**src/rtl/button_conditioner.sv**
```systemverilog
// rtl/button_conditioner.sv - multi-channel button synchroniser, debouncer and long-press/auto-repeat generator
//
// Purpose: per channel, synchronise a raw pin, accept a new level only after it
// has disagreed with the current level for NOISE_PERIOD consecutive cycles, and
// derive press/release pulses, a long-press level and auto-repeat pulses.
//
// Ports:
//   clk   in   1           system clock
//   rst   in   1           synchronous, active-high reset
//   din   in   DATA_WIDTH  raw asynchronous inputs
//   dout  out  DATA_WIDTH  debounced level (1 = pressed)
//   rise  out  DATA_WIDTH  one-cycle pulse in the first cycle of dout=1
//   fall  out  DATA_WIDTH  one-cycle pulse in the first cycle of dout=0
//   held  out  DATA_WIDTH  long press in progress
//   rpt   out  DATA_WIDTH  one-cycle pulse at long-press start and each repeat
module button_conditioner #(
  parameter int DATA_WIDTH    = 1,
  parameter int SYNC_STAGES   = 2,
  parameter int NOISE_PERIOD  = 256,
  parameter int HOLD_PERIOD   = 1024,
  parameter int REPEAT_PERIOD = 256,
  parameter int ACTIVE_LOW    = 0
) (
  input  logic                  clk,
  input  logic                  rst,
  input  logic [DATA_WIDTH-1:0] din,
  output logic [DATA_WIDTH-1:0] dout,
  output logic [DATA_WIDTH-1:0] rise,
  output logic [DATA_WIDTH-1:0] fall,
  output logic [DATA_WIDTH-1:0] held,
  output logic [DATA_WIDTH-1:0] rpt
);

  // Noise counter only ever holds 0..NOISE_PERIOD-1; hold and repeat counters
  // must be able to hold their terminal value.
  localparam int NW = (NOISE_PERIOD < 2) ? 1 : $clog2(NOISE_PERIOD);
  localparam int HW = (HOLD_PERIOD < 2) ? 1 : $clog2(HOLD_PERIOD + 1);
  localparam int RW = (REPEAT_PERIOD < 2) ? 1 : $clog2(REPEAT_PERIOD + 1);

  localparam logic          INV        = (ACTIVE_LOW != 0);
  localparam logic [NW-1:0] NOISE_LAST = NW'(NOISE_PERIOD - 1);
  localparam logic [HW-1:0] HOLD_LAST  = HW'(HOLD_PERIOD);
  localparam logic [RW-1:0] RPT_LAST   = RW'(REPEAT_PERIOD);
  localparam logic          RPT_ON     = (REPEAT_PERIOD != 0);

  localparam logic [1:0] ST_IDLE  = 2'd0;
  localparam logic [1:0] ST_PRESS = 2'd1;
  localparam logic [1:0] ST_HELD  = 2'd2;

  for (genvar i = 0; i < DATA_WIDTH; i++) begin : g_ch
    logic [SYNC_STAGES-1:0] sync_q;
    logic [NW-1:0]          noise_cnt;
    logic [HW-1:0]          hold_cnt;
    logic [RW-1:0]          rep_cnt;
    logic [1:0]             state_q;
    logic                   lvl_q;
    logic                   rise_q;
    logic                   fall_q;
    logic                   held_q;
    logic                   rpt_q;
    logic                   s;
    logic                   accept;
    logic                   going_up;
    logic                   going_down;

    assign s = sync_q[SYNC_STAGES-1];

    // The new level is taken on the edge where the disagreement count would
    // reach NOISE_PERIOD, so the counter never has to represent that value.
    assign accept     = (s != lvl_q) && (noise_cnt == NOISE_LAST);
    assign going_up   = accept && s;
    assign going_down = accept && !s;

    always_ff @(posedge clk) begin
      if (rst) begin
        sync_q    <= '0;
        noise_cnt <= '0;
        hold_cnt  <= '0;
        rep_cnt   <= '0;
        state_q   <= ST_IDLE;
        lvl_q     <= 1'b0;
        rise_q    <= 1'b0;
        fall_q    <= 1'b0;
        held_q    <= 1'b0;
        rpt_q     <= 1'b0;
      end else begin
        sync_q <= {sync_q[SYNC_STAGES-2:0], din[i] ^ INV};

        if (s == lvl_q) begin
          noise_cnt <= '0;
        end else if (accept) begin
          noise_cnt <= '0;
          lvl_q     <= s;
        end else begin
          noise_cnt <= noise_cnt + NW'(1);
        end

        rise_q <= going_up;
        fall_q <= going_down;
        rpt_q  <= 1'b0;

        // Release takes priority over everything, including a repeat that
        // happens to be due on the same edge.
        if (going_down) begin
          state_q  <= ST_IDLE;
          held_q   <= 1'b0;
          hold_cnt <= '0;
          rep_cnt  <= '0;
        end else begin
          case (state_q)
            ST_IDLE: begin
              if (going_up) begin
                // Counter reads 1 in the first pressed cycle.
                state_q  <= ST_PRESS;
                hold_cnt <= HW'(1);
              end
            end
            ST_PRESS: begin
              if (hold_cnt == HOLD_LAST) begin
                state_q <= ST_HELD;
                held_q  <= 1'b1;
                rpt_q   <= 1'b1;
                rep_cnt <= RW'(1);
              end else begin
                hold_cnt <= hold_cnt + HW'(1);
              end
            end
            ST_HELD: begin
              if (RPT_ON) begin
                if (rep_cnt == RPT_LAST) begin
                  rpt_q   <= 1'b1;
                  rep_cnt <= RW'(1);
                end else begin
                  rep_cnt <= rep_cnt + RW'(1);
                end
              end
            end
            default: state_q <= ST_IDLE;
          endcase
        end
      end
    end

    assign dout[i] = lvl_q;
    assign rise[i] = rise_q;
    assign fall[i] = fall_q;
    assign held[i] = held_q;
    assign rpt[i]  = rpt_q;
  end

endmodule

```
**config.mk**
```make
export PLATFORM = ihp-sg13g2
export DESIGN_NAME = button_conditioner
export DESIGN_NICKNAME = d
export VERILOG_FILES = /design/src/rtl/button_conditioner.sv
export SDC_FILE = /design/constraint.sdc
export NUM_CORES = 1
export LEC_CHECK = 0
export BUFFER_PORTS_ARGS = -buffer_cell sg13g2_buf_4
export CAP_MARGIN = 10
export CORE_UTILIZATION = 60
export CTS_CLUSTER_DIAMETER = 120
export CTS_CLUSTER_SIZE = 4
export DETAILED_ROUTE_END_ITERATION = 8
export GPL_TIMING_DRIVEN = 0
export PLACE_DENSITY_LB_ADDON = 0.05
export REMOVE_ABC_BUFFERS = 1
export SYNTH_ARGS = -nofsm -noshare
export SYNTH_HDL_FRONTEND = slang
export SYNTH_SLANG_ARGS = --single-unit
```
**constraint.sdc**
```tcl
create_clock -name clk -period 1.66 [get_ports clk]
set_input_delay 0.332 -clock clk [delete_from_list [all_inputs] [get_ports clk]]
set_output_delay 0.332 -clock clk [all_outputs]
set_load 0.01 [all_outputs]
```
==> results of run 1 <==
==> flip-flops by register name (all words and copies together), names as in the netlist <==
| register | cells |
|---|---|
| rpt | 1 |
| rise | 1 |
| g_ch.sync_q | 2 |
| fall | 1 |
| g_ch.state_q | 2 |
| dout | 1 |
| g_ch.noise_cnt | 8 |
| held | 1 |
| g_ch.rep_cnt | 9 |
| g_ch.hold_cnt | 11 |
==> power by group through the flow <==
stage	registers (mW)	clock network [mW]	logic, mW
after floorplan	1.22	0	0.0170
after global placement	1.22	0	0.0239
after detailed placement	1.22	0	0.0262
after CTS	1.21	0.420	0.0264
after global routing	1.21	0.458	0.0319
final	1.21	0.405	0.0281
==> worst max path at each step <==
stage                                     end
after CTS                 g_ch[0].hold_cnt[7]
after detailed placement  g_ch[0].hold_cnt[7]
after floorplan            g_ch[0].rep_cnt[5]
final                      g_ch[0].rep_cnt[0]
after global routing       g_ch[0].rep_cnt[0]
after global placement     g_ch[0].rep_cnt[5]
==> cell families (layout without fill, tap and decap cells) <==
group,count (synthesis),after routing,synth area share (%)
AND/OR/NAND/NOR,93,93,25.26
XOR/XNOR,12,12,5.053
multiplexers,4,4,2.105
buffers and inverters,15,32,2.947
other,1,37,0.2105
AO/OA/AOI/OAI,43,43,11.84
flip-flops,37,37,52.58
==> cells in the final DEF, fill, tap and decap left out, types with 2 or more instances in the layout <==
cell type,instances
or2_1,3
and4_1,4
and3_1,3
or3_1,2
buf_1,7
nand3_1,8
o21ai_1,20
xor2_1,7
mux2_1,4
a21oi_1,18
inv_1,9
nand3b_1,4
xnor2_1,5
nor2b_1,4
and2_1,4
nor4_1,6
nor3_1,5
nand2b_1,4
nand2_1,9
dfrbpq_1,37
tiehi,37
buf_4,16
a21o_1,3
nand4_1,6
nor2_1,28
==> cell usage after synthesis (all sizes together) <==
cell type	number	area, sq um
tiehi	1	7.258
a21oi	18	163.3
mux2	4	72.58
or3	3	39.92
dfrbpq	37	1813
nand4	6	65.32
o21ai	20	181.4
a22oi	1	10.85
nor3	6	61.69
nand3	8	72.58
and4	4	58.06
nor4	6	65.32
nand2b	4	36.29
and2	4	36.29
inv	6	32.66
nor2b	4	36.29
xor2	7	101.6
a21o	3	38.10
or4	1	14.52
and3	3	38.10
xnor2	5	72.58
buf	9	68.95
nand2	9	65.32
or2	3	27.22
nand3b	4	50.80
nor2	28	203.2
a221oi	1	14.52
==> layer usage <==
metal	part of all wire, %	vias up	track usage [%]
Metal1	-	821	-
Metal2	60	650	18.41
Metal3	38	17	8.803
Metal4	1.7	0	0
Metal5	0	-	0
==> layout make-up <==
type                       count  area (sq um)
clock buffer                   9         130.6
clock inverter                 3         16.33
fill                         240          1473
inverter                       6         32.66
multi-input combinational    152          1526
sequential                    37          1813
tie                           37         268.5
timing repair buffer          14         152.4
==> metrics by stage <==
| step | hold slack, ps | setup slack [ps] | instance area (sq um) | utilization, % |
|---|---|---|---|---|
| 6_report | 253.3 | 178.9 | 3939 | 72.78 |
| 5_1_grt | 230.5 | 52.14 | 3939 | 72.78 |
| 4_1_cts | 245.8 | 195.6 | 3939 | 72.78 |
| 3_5_place_dp | 255.4 | 206.5 | 3792 | 70.06 |
| 3_3_place_gp | 248.1 | 216.2 | 3741 | 69.13 |
| 2_1_floorplan | 243.2 | 475.2 | 3640 | - |
==> results.md, run 1 <==
* Status: completed
* Sink Count at 37
* DR WL Metal4 at roughly 89 um
* Metal2 wire length at 3201 um
* Die H at approximately 110 um
* Slowest cell on crit path: nand4_1
* Critical Path Stages at 5
* Critical path's largest stage delay at 400 ps
* Starting Density at between 60% and 70%
* Part of the power in registers at roughly three quarters
* Inst Count DP at between 200 and 250
* Max-fanout violation count at 0
* Largest net degree at the start of global routing at 9
* PwrDens at approximately 420 nW/um^2
* I/O pin total at 8
* Routed wire length at 5340 um
* Initial DRC Count at 100
* Net load switching power at between 0.2 and 0.25 mW
* H-Tree Level Count at 3
* Crit path kind: register to register
* # resized after CTS at 0
* Syn. warnings at 1
* Final hold violation count at 0
* Maximum VDD drop at 3.954 mV
* CP required at 1770 ps
* Capture point of the worst reg-to-reg path: g_ch[0].rep_cnt[0]
* Final period utilization at between 80% and 90%
* Total gr overflow at 0
* Hpwl dp at 3918 um
* GRT Util Overall at 6.486%
* Fmax at just under 700 MHz
* Unrepaired setup endpoints after global routing: false
* Reg2reg path depth at 5
* Worst EP arrival at approximately 1600 ps
* Sequential area share after synthesis at a little over half
* Post-route insts no fill at ~260
* Clk pin slew, worst setup/hold paths at 40 ps
* #FFs+latches synth at 37
* Avg Inst Size Synth at about 17 sq um
* CTS Buffer Depth at 2
* Fin nets at 260
* Min-delay src: din
* Post-CTS setup buffer count at 0
* Worst hold endpoint: g_ch[0].sync_q[0]
* Global-route wire length before repair at between 8000 and 9000 um
* Placer Congestion at roughly 0.45
* MaxCap Viol Count at 0
* Routed vias/inst at 5.767
* Ant. Diodes at 0
* Layout area overhead at 14.26%
* R2R setup slack at roughly 180 ps
* Post-CTS Hold Buffers at 0
* Worst-skew pair later-pin latency at about 230 ps
* Setup TNS at 0 ps
* I/O Buffers at 7
* Tapcells at 0
* Metal3 wire length at 2050 um
* Pint at approximately 1.4 mW
* Worst Hold Class: input port to register
* Remaining DRCs at 0
* Rows at 19
* Fin. max-slew vios at 0
* P_leak at around 110 nW
* Worst-path cell chain: nor4_1, nand4_1, mux2_1, nand2b_1, and3_1
* WL per Instance at just over 20 um
* Synth unique cells at 30
* Worst r2r src: g_ch[0].hold_cnt[7]
* Crit start category: register
* Logic gate share of total power at roughly 1.7%
* Clock skew at around 4.4 ps
* CP max FO at 8
* CTS tree: done
* Worst setup EP type: register
* Post-Syn Area at ~3400 sq um
* Post-DRT Antenna Nets at 0
* Clock group share of total power at 24.7%
* Die W at 110.8 um
* Pre-antenna DRT Iters at 4
* Min Tclk post-route at around 1500 ps
* Clk root buf: buf_4
* Hold Path Stages at 2
* Critical path origin: g_ch[0].hold_cnt[7]
* Core ar. at 5412 sq um
* Vias at 1488
* Cts bufs inserted at 9
* Vias in the first global route at ~1500
* Synth Instances at around 210
* Final setup viols at 0
* Buf+Inv Stages, Crit Path at 0
* Initial antenna violation count at 0
* Switch share at around 14%
* PnR Total Power at roughly 1.6 mW
* Die area at ~12000 sq um
* Fraction of layout cells with a size suffix above 1 at under 10%
* Slew headroom at 83.42%
* Worst Tran Pin Value at 415.7 ps
* Delay-heaviest family, CP: simple AND/OR/NAND/NOR gates
Note: power is estimated with default switching activity, not from simulation.
==> run 2: changes to the inputs <==
--- a/config.mk
+++ b/config.mk
@@ -5,12 +5,12 @@
 export SDC_FILE = /design/constraint.sdc
 export NUM_CORES = 1
 export LEC_CHECK = 0
-export BUFFER_PORTS_ARGS = -buffer_cell sg13g2_buf_4
 export CAP_MARGIN = 10
-export CORE_UTILIZATION = 60
+export CORE_UTILIZATION = 61
 export CTS_CLUSTER_DIAMETER = 120
 export CTS_CLUSTER_SIZE = 4
 export DETAILED_ROUTE_END_ITERATION = 8
+export DONT_BUFFER_PORTS = 1
 export GPL_TIMING_DRIVEN = 0
 export PLACE_DENSITY_LB_ADDON = 0.05
 export REMOVE_ABC_BUFFERS = 1
==> results.md, run 2 (same netlist as run 1, synthesis figures left out) <==
* Setup TNS at 0 ps
* Remaining DRCs at 0
* Fin nets at approximately 260
* Slew headroom at between 80% and 90%
* Min-delay src: rst
* Starting Density at around 64%
* Status: completed
* MaxCap Viol Count at 0
* Die W at 110.2 um
* Worst Hold Class: input port to register
* Die area at approximately 12000 sq um
* Maximum VDD drop at between 3 and 4 mV
* Initial DRC Count at 63
* Max layer used: Metal4
* I/O Buffers at 0
* Fin. max-slew vios at 0
* Fmax at between 600 and 700 MHz
* Post-DRT Antenna Nets at 0
* Clock skew at around 6.3 ps
* Core ar. at about 5400 sq um
* I/O pin total at 8
* Worst EP arrival at around 1600 ps
* Worst-skew pair later-pin latency at between 200 and 250 ps
* WL per Instance at between 15 and 20 um
* Final setup viols at 0
* Critical path origin: g_ch[0].noise_cnt[1]
* Final period utilization at between 80% and 90%
* Min Tclk post-route at roughly 1400 ps
* Regs by FF count: g_ch.hold_cnt: 11 flops, g_ch.rep_cnt: 9 flops, g_ch.noise_cnt: 8 flops
* CP max FO at 8
* Pre-antenna DRT Iters at 4
* Metal2 wire length at ~3000 um
* Total gr overflow at 0
* Largest net degree at the start of global routing at 11
* Final core utilization at ~72%
* H-Tree Level Count at 3
* Crit start category: register
* Routed wire length at 5031 um
* Clk root buf: buf_4
* Top reg by flops: g_ch.hold_cnt
* CTS Buffer Depth at 2
* Post-CTS Hold Buffers at 0
* Crit path kind: register to register
* PwrDens at around 420 nW/um^2
* Worst r2r src: g_ch[0].noise_cnt[1]
* Hpwl dp at ~3800 um
* Ant. Diodes at 0
* Vias at ~1400
* Worst setup EP type: register
* Max-fanout violation count at 0
* Rows at 19
* CP required at roughly 1800 ps
* Worst Tran Pin Value at roughly 400 ps
* DR WL Metal4 at around 57 um
* Clk pin slew, worst setup/hold paths at around 40 ps
* Fill count at about 260
* Post-route insts no fill at 253
* Layout area overhead at 11.79%
* Cts bufs inserted at 9
* Routed vias/inst at 5.715
* FF/Latch Area at 1813 sq um
* Metal3 wire length at approximately 2000 um
* GRT Util Overall at under 10%
* Global-route wire length before repair at about 9000 um
* Tapcells at 0
* P_leak at 107.3 nW
* Fraction of layout cells with a size suffix above 1 at approximately 4.7%
* Die H at ~110 um
* Sink Count at 37
* Final hold violation count at 0
* # resized after CTS at 0
* Most frequent cells in the layout: dfrbpq_1, tiehi, nor2_1
* Vias in the first global route at 1542
* Pre-CTS WS at ~57 ps
* Final worst setup slack at 212.2 ps
* Initial antenna violation count at 0
* Unrepaired setup endpoints after global routing: false
* Footprint of the multi-input gates at around 1500 sq um
* CTS tree: done
* Max reg flops at 11
* Placer Congestion at roughly 0.46
* Inst Count DP at 238
run 2: cell types whose count changed in the layout (fill, tap and decap cells not counted), sizes merged:
cell  change
buf       -5
run 2: area by class of cell:
type | instances | share of cell area [%]
tie | 37 | 6.968
clock inverter | 3 | 0.4237
multi-input combinational | 152 | 39.60
sequential | 37 | 47.03
clock buffer | 9 | 3.390
timing repair buffer | 9 | 1.742
inverter | 6 | 0.8475
run 2: worst max-delay path, stage by stage, from the launching register on:
cell	delay, ps
dfrbpq_1	230
nand4_1	290
nor2_1	260
a21o_1	200
buf_1	180
or2_1	130
o21ai_1	50
run 2: path summary, 6_finish.rpt:
path / endpoint / slack (ps) / cells past startpoint
hold reg to reg: g_ch[0].sync_q[1] / 270 / 1
hold / removal: g_ch[0].sync_q[1] / 160 / 1
setup reg to reg: g_ch[0].hold_cnt[7] / 210 / 6
setup / recovery: g_ch[0].hold_cnt[7] / 210 / 6
run 2: where the power goes:
part,internal [mW],total [mW],switching (mW)
clock network,0.204,0.401,0.197
logic,0.00479,0.0228,0.0180
registers,1.21,1.21,0.00135
run 2: through the flow:
stage	power [mW]	cell area [sq um]	hold slack (ps)
after floorplan	1.239	3640	243.2
after global placement	1.242	3640	245.2
after detailed placement	1.243	3683	256.1
after CTS	1.640	3830	150.8
after global routing	1.693	3854	131.3
final	1.631	3854	158.4
run 2: routing by layer:
| layer | global-route usage [%] | vias up |
|---|---|---|
| Metal1 | - | 808 |
| Metal2 | 18.05 | 626 |
| Metal3 | 9.428 | 12 |
| Metal4 | 0.1584 | 0 |
| Metal5 | 0 | - |
run 2: timing repair:
item / in CTS / in global routing
setup buffers: 0 / 3
endpoints found under the hold margin: 0 / 0
setup endpoints to repair: 0 / 7
==> run 3: changes to the inputs <==
--- a/config.mk
+++ b/config.mk
@@ -6,6 +6,7 @@
 export NUM_CORES = 1
 export LEC_CHECK = 0
 export CAP_MARGIN = 10
+export CORE_MARGIN = 35
 export CORE_UTILIZATION = 61
 export CTS_CLUSTER_DIAMETER = 120
 export CTS_CLUSTER_SIZE = 4
==> results.md, run 3 (same netlist as run 1, synthesis figures left out) <==
* Status: completed
* GRT Util Overall at between 3 and 4%
* Most frequent cells in the layout: dfrbpq_1, tiehi, nor2_1
* MaxCap Viol Count at 0
* Reg2reg path depth at 6
* Remaining DRCs at 0
* Net load switching power at around 0.22 mW
* FF/Latch Area at approximately 1800 sq um
* Metal3 wire length at 2081 um
* Slew headroom at roughly 84%
* Routed vias/inst at 5.905
* Min-delay src: rst
* Logic gate share of total power at ~1.4%
* Global-route wire length before repair at 8337 um
* Post-CTS setup buffer count at 0
* Fill count at 244
* Vias at 1488
* Capture point of the worst reg-to-reg path: g_ch[0].hold_cnt[7]
* Die area at between 20000 and 25000 sq um
* Final setup viols at 0
* Die H at about 150 um
* Crit start category: register
* Delay-heaviest family, CP: simple AND/OR/NAND/NOR gates
* Rows at 19
* CTS tree: done
* Fin nets at 254
* Fin. max-slew vios at 0
* Clk root buf: buf_4
* Slowest cell on crit path: nand4_1
* Part of the power in registers at between 70% and 80%
* Max layer used: Metal4
* Buf+Inv Stages, Crit Path at 1
* Fraction of layout cells with a size suffix above 1 at under 10%
* Pre-antenna DRT Iters at 4
* Metal2 wire length at roughly 2900 um
* Worst Tran Pin Value at approximately 390 ps
* Die W at between 100 and 150 um
* Final hold violation count at 0
* Footprint of the multi-input gates at 1526 sq um
* Worst setup EP type: register
* Core ar. at 5378 sq um
* Layout area overhead at 11.58%
* # resized after CTS at 0
* Maximum VDD drop at 3.220 mV
* Max reg flops at 11
* Worst Hold Class: input port to register
* Post-DRT Antenna Nets at 0
* Ant. Diodes at 0
* PwrDens at around 420 nW/um^2
* Max-fanout violation count at 0
* CTS Buffer Depth at 2
* Switch share at between 10% and 20%
* I/O Buffers at 0
* Tapcells at 0
* WL per Instance at between 20 and 25 um
* Worst EP arrival at around 1500 ps
* Unrepaired setup endpoints after global routing: false
* Worst-skew pair later-pin latency at between 200 and 250 ps
* P_leak at about 110 nW
* Clock group share of total power at between 20% and 30%
* Initial antenna violation count at 0
* Hold Path Stages at 1
* DR WL Metal4 at about 150 um
* Vias in the first global route at roughly 1500
* Worst hold endpoint: g_ch[0].sync_q[1]
* Post-CTS Hold Buffers at 0
* Worst r2r src: g_ch[0].noise_cnt[1]
* Total gr overflow at 0
* R2R setup slack at about 230 ps
* Placer Congestion at slightly below 0.5
* Cts bufs inserted at 9
* Pint at between 1 and 1.5 mW
* Critical path's largest stage delay at between 200 and 300 ps
* CP max FO at 8
* Starting Density at ~64%
* Initial DRC Count at between 80 and 90
* Regs by FF count: g_ch.hold_cnt: 11 flops, g_ch.rep_cnt: 9 flops, g_ch.noise_cnt: 8 flops
* Min Tclk post-route at approximately 1400 ps
* Clk pin slew, worst setup/hold paths at around 40 ps
* Top reg by flops: g_ch.hold_cnt
* I/O pin total at 8
* Final core utilization at 71.53%
* H-Tree Level Count at 3
* Worst-path cell chain: nand4_1, nor2_1, a21o_1, buf_1, or2_1, o21ai_1
* Setup TNS at 0 ps
* Clock skew at between 5 and 6 ps
* Final period utilization at a little under nine tenths
* Sink Count at 37
* Hpwl dp at 3836 um
* CP required at 1760 ps
* Fmax at 699.6 MHz
* Largest net degree at the start of global routing at 11
* Crit path kind: register to register
* Routed wire length at roughly 5000 um
* WHS at 161.8 ps
run 3: cell types whose count changed in the layout (fill, tap and decap cells not counted), sizes merged:
cell and delta:
buf -1
run 3: area by class of cell:
| cell class | instances | area share, % |
|---|---|---|
| Sequential cell | 37 | 47.12 |
| Clock inverter | 3 | 0.4245 |
| Tie cell | 37 | 6.981 |
| Inverter | 6 | 0.8491 |
| Clock buffer | 9 | 3.396 |
| Timing Repair Buffer | 8 | 1.557 |
| Multi-Input combinational cell | 152 | 39.67 |
run 3: metrics by stage:
| stage | total power [mW] | std cells | instance area [sq um] | setup WS, ps |
|---|---|---|---|---|
| 2_1_floorplan | 1.239 | 232 | 3640 | 475.2 |
| 3_3_place_gp | 1.242 | 232 | 3640 | 227.6 |
| 3_5_place_dp | 1.243 | 238 | 3683 | 51.63 |
| 4_1_cts | 1.642 | 250 | 3830 | 40.56 |
| 5_1_grt | 1.676 | 252 | 3847 | 58.30 |
| 6_report | 1.631 | 252 | 3847 | 230.6 |
run 3: layer usage:
metal   track usage (%)  up-vias
Metal1                -      807
Metal2            8.495      655
Metal3            5.135       26
Metal4                0        0
Metal5                0        -
run 3: worst max path at each step:
stage          cells after the start             endpoint                  from  slack [ps]
2_1_floorplan                      5   g_ch[0].rep_cnt[5]    g_ch[0].state_q[0]         480
6_report                           6  g_ch[0].hold_cnt[7]  g_ch[0].noise_cnt[1]         230
3_3_place_gp                       5   g_ch[0].rep_cnt[5]    g_ch[0].state_q[0]         230
5_1_grt                            6  g_ch[0].hold_cnt[7]  g_ch[0].noise_cnt[0]          60
4_1_cts                            7   g_ch[0].rep_cnt[4]    g_ch[0].state_q[0]          40
3_5_place_dp                       7   g_ch[0].rep_cnt[4]    g_ch[0].state_q[0]          50
run 3: power by group through the flow:
stage	Combinational, mW	Clock (mW)	Sequential [mW]
after global routing	0.0258	0.444	1.21
after global placement	0.0196	0	1.22
final	0.0225	0.401	1.21
after floorplan	0.0170	0	1.22
after detailed placement	0.0213	0	1.22
after CTS	0.0213	0.414	1.21
run 3: worst register-to-register path, stage delays in order, from the launching register on:
cell and delay [ps]:
dfrbpq_1 230, nand4_1 280, nor2_1 270, a21o_1 180, buf_1 180, or2_1 130
o21ai_1 50
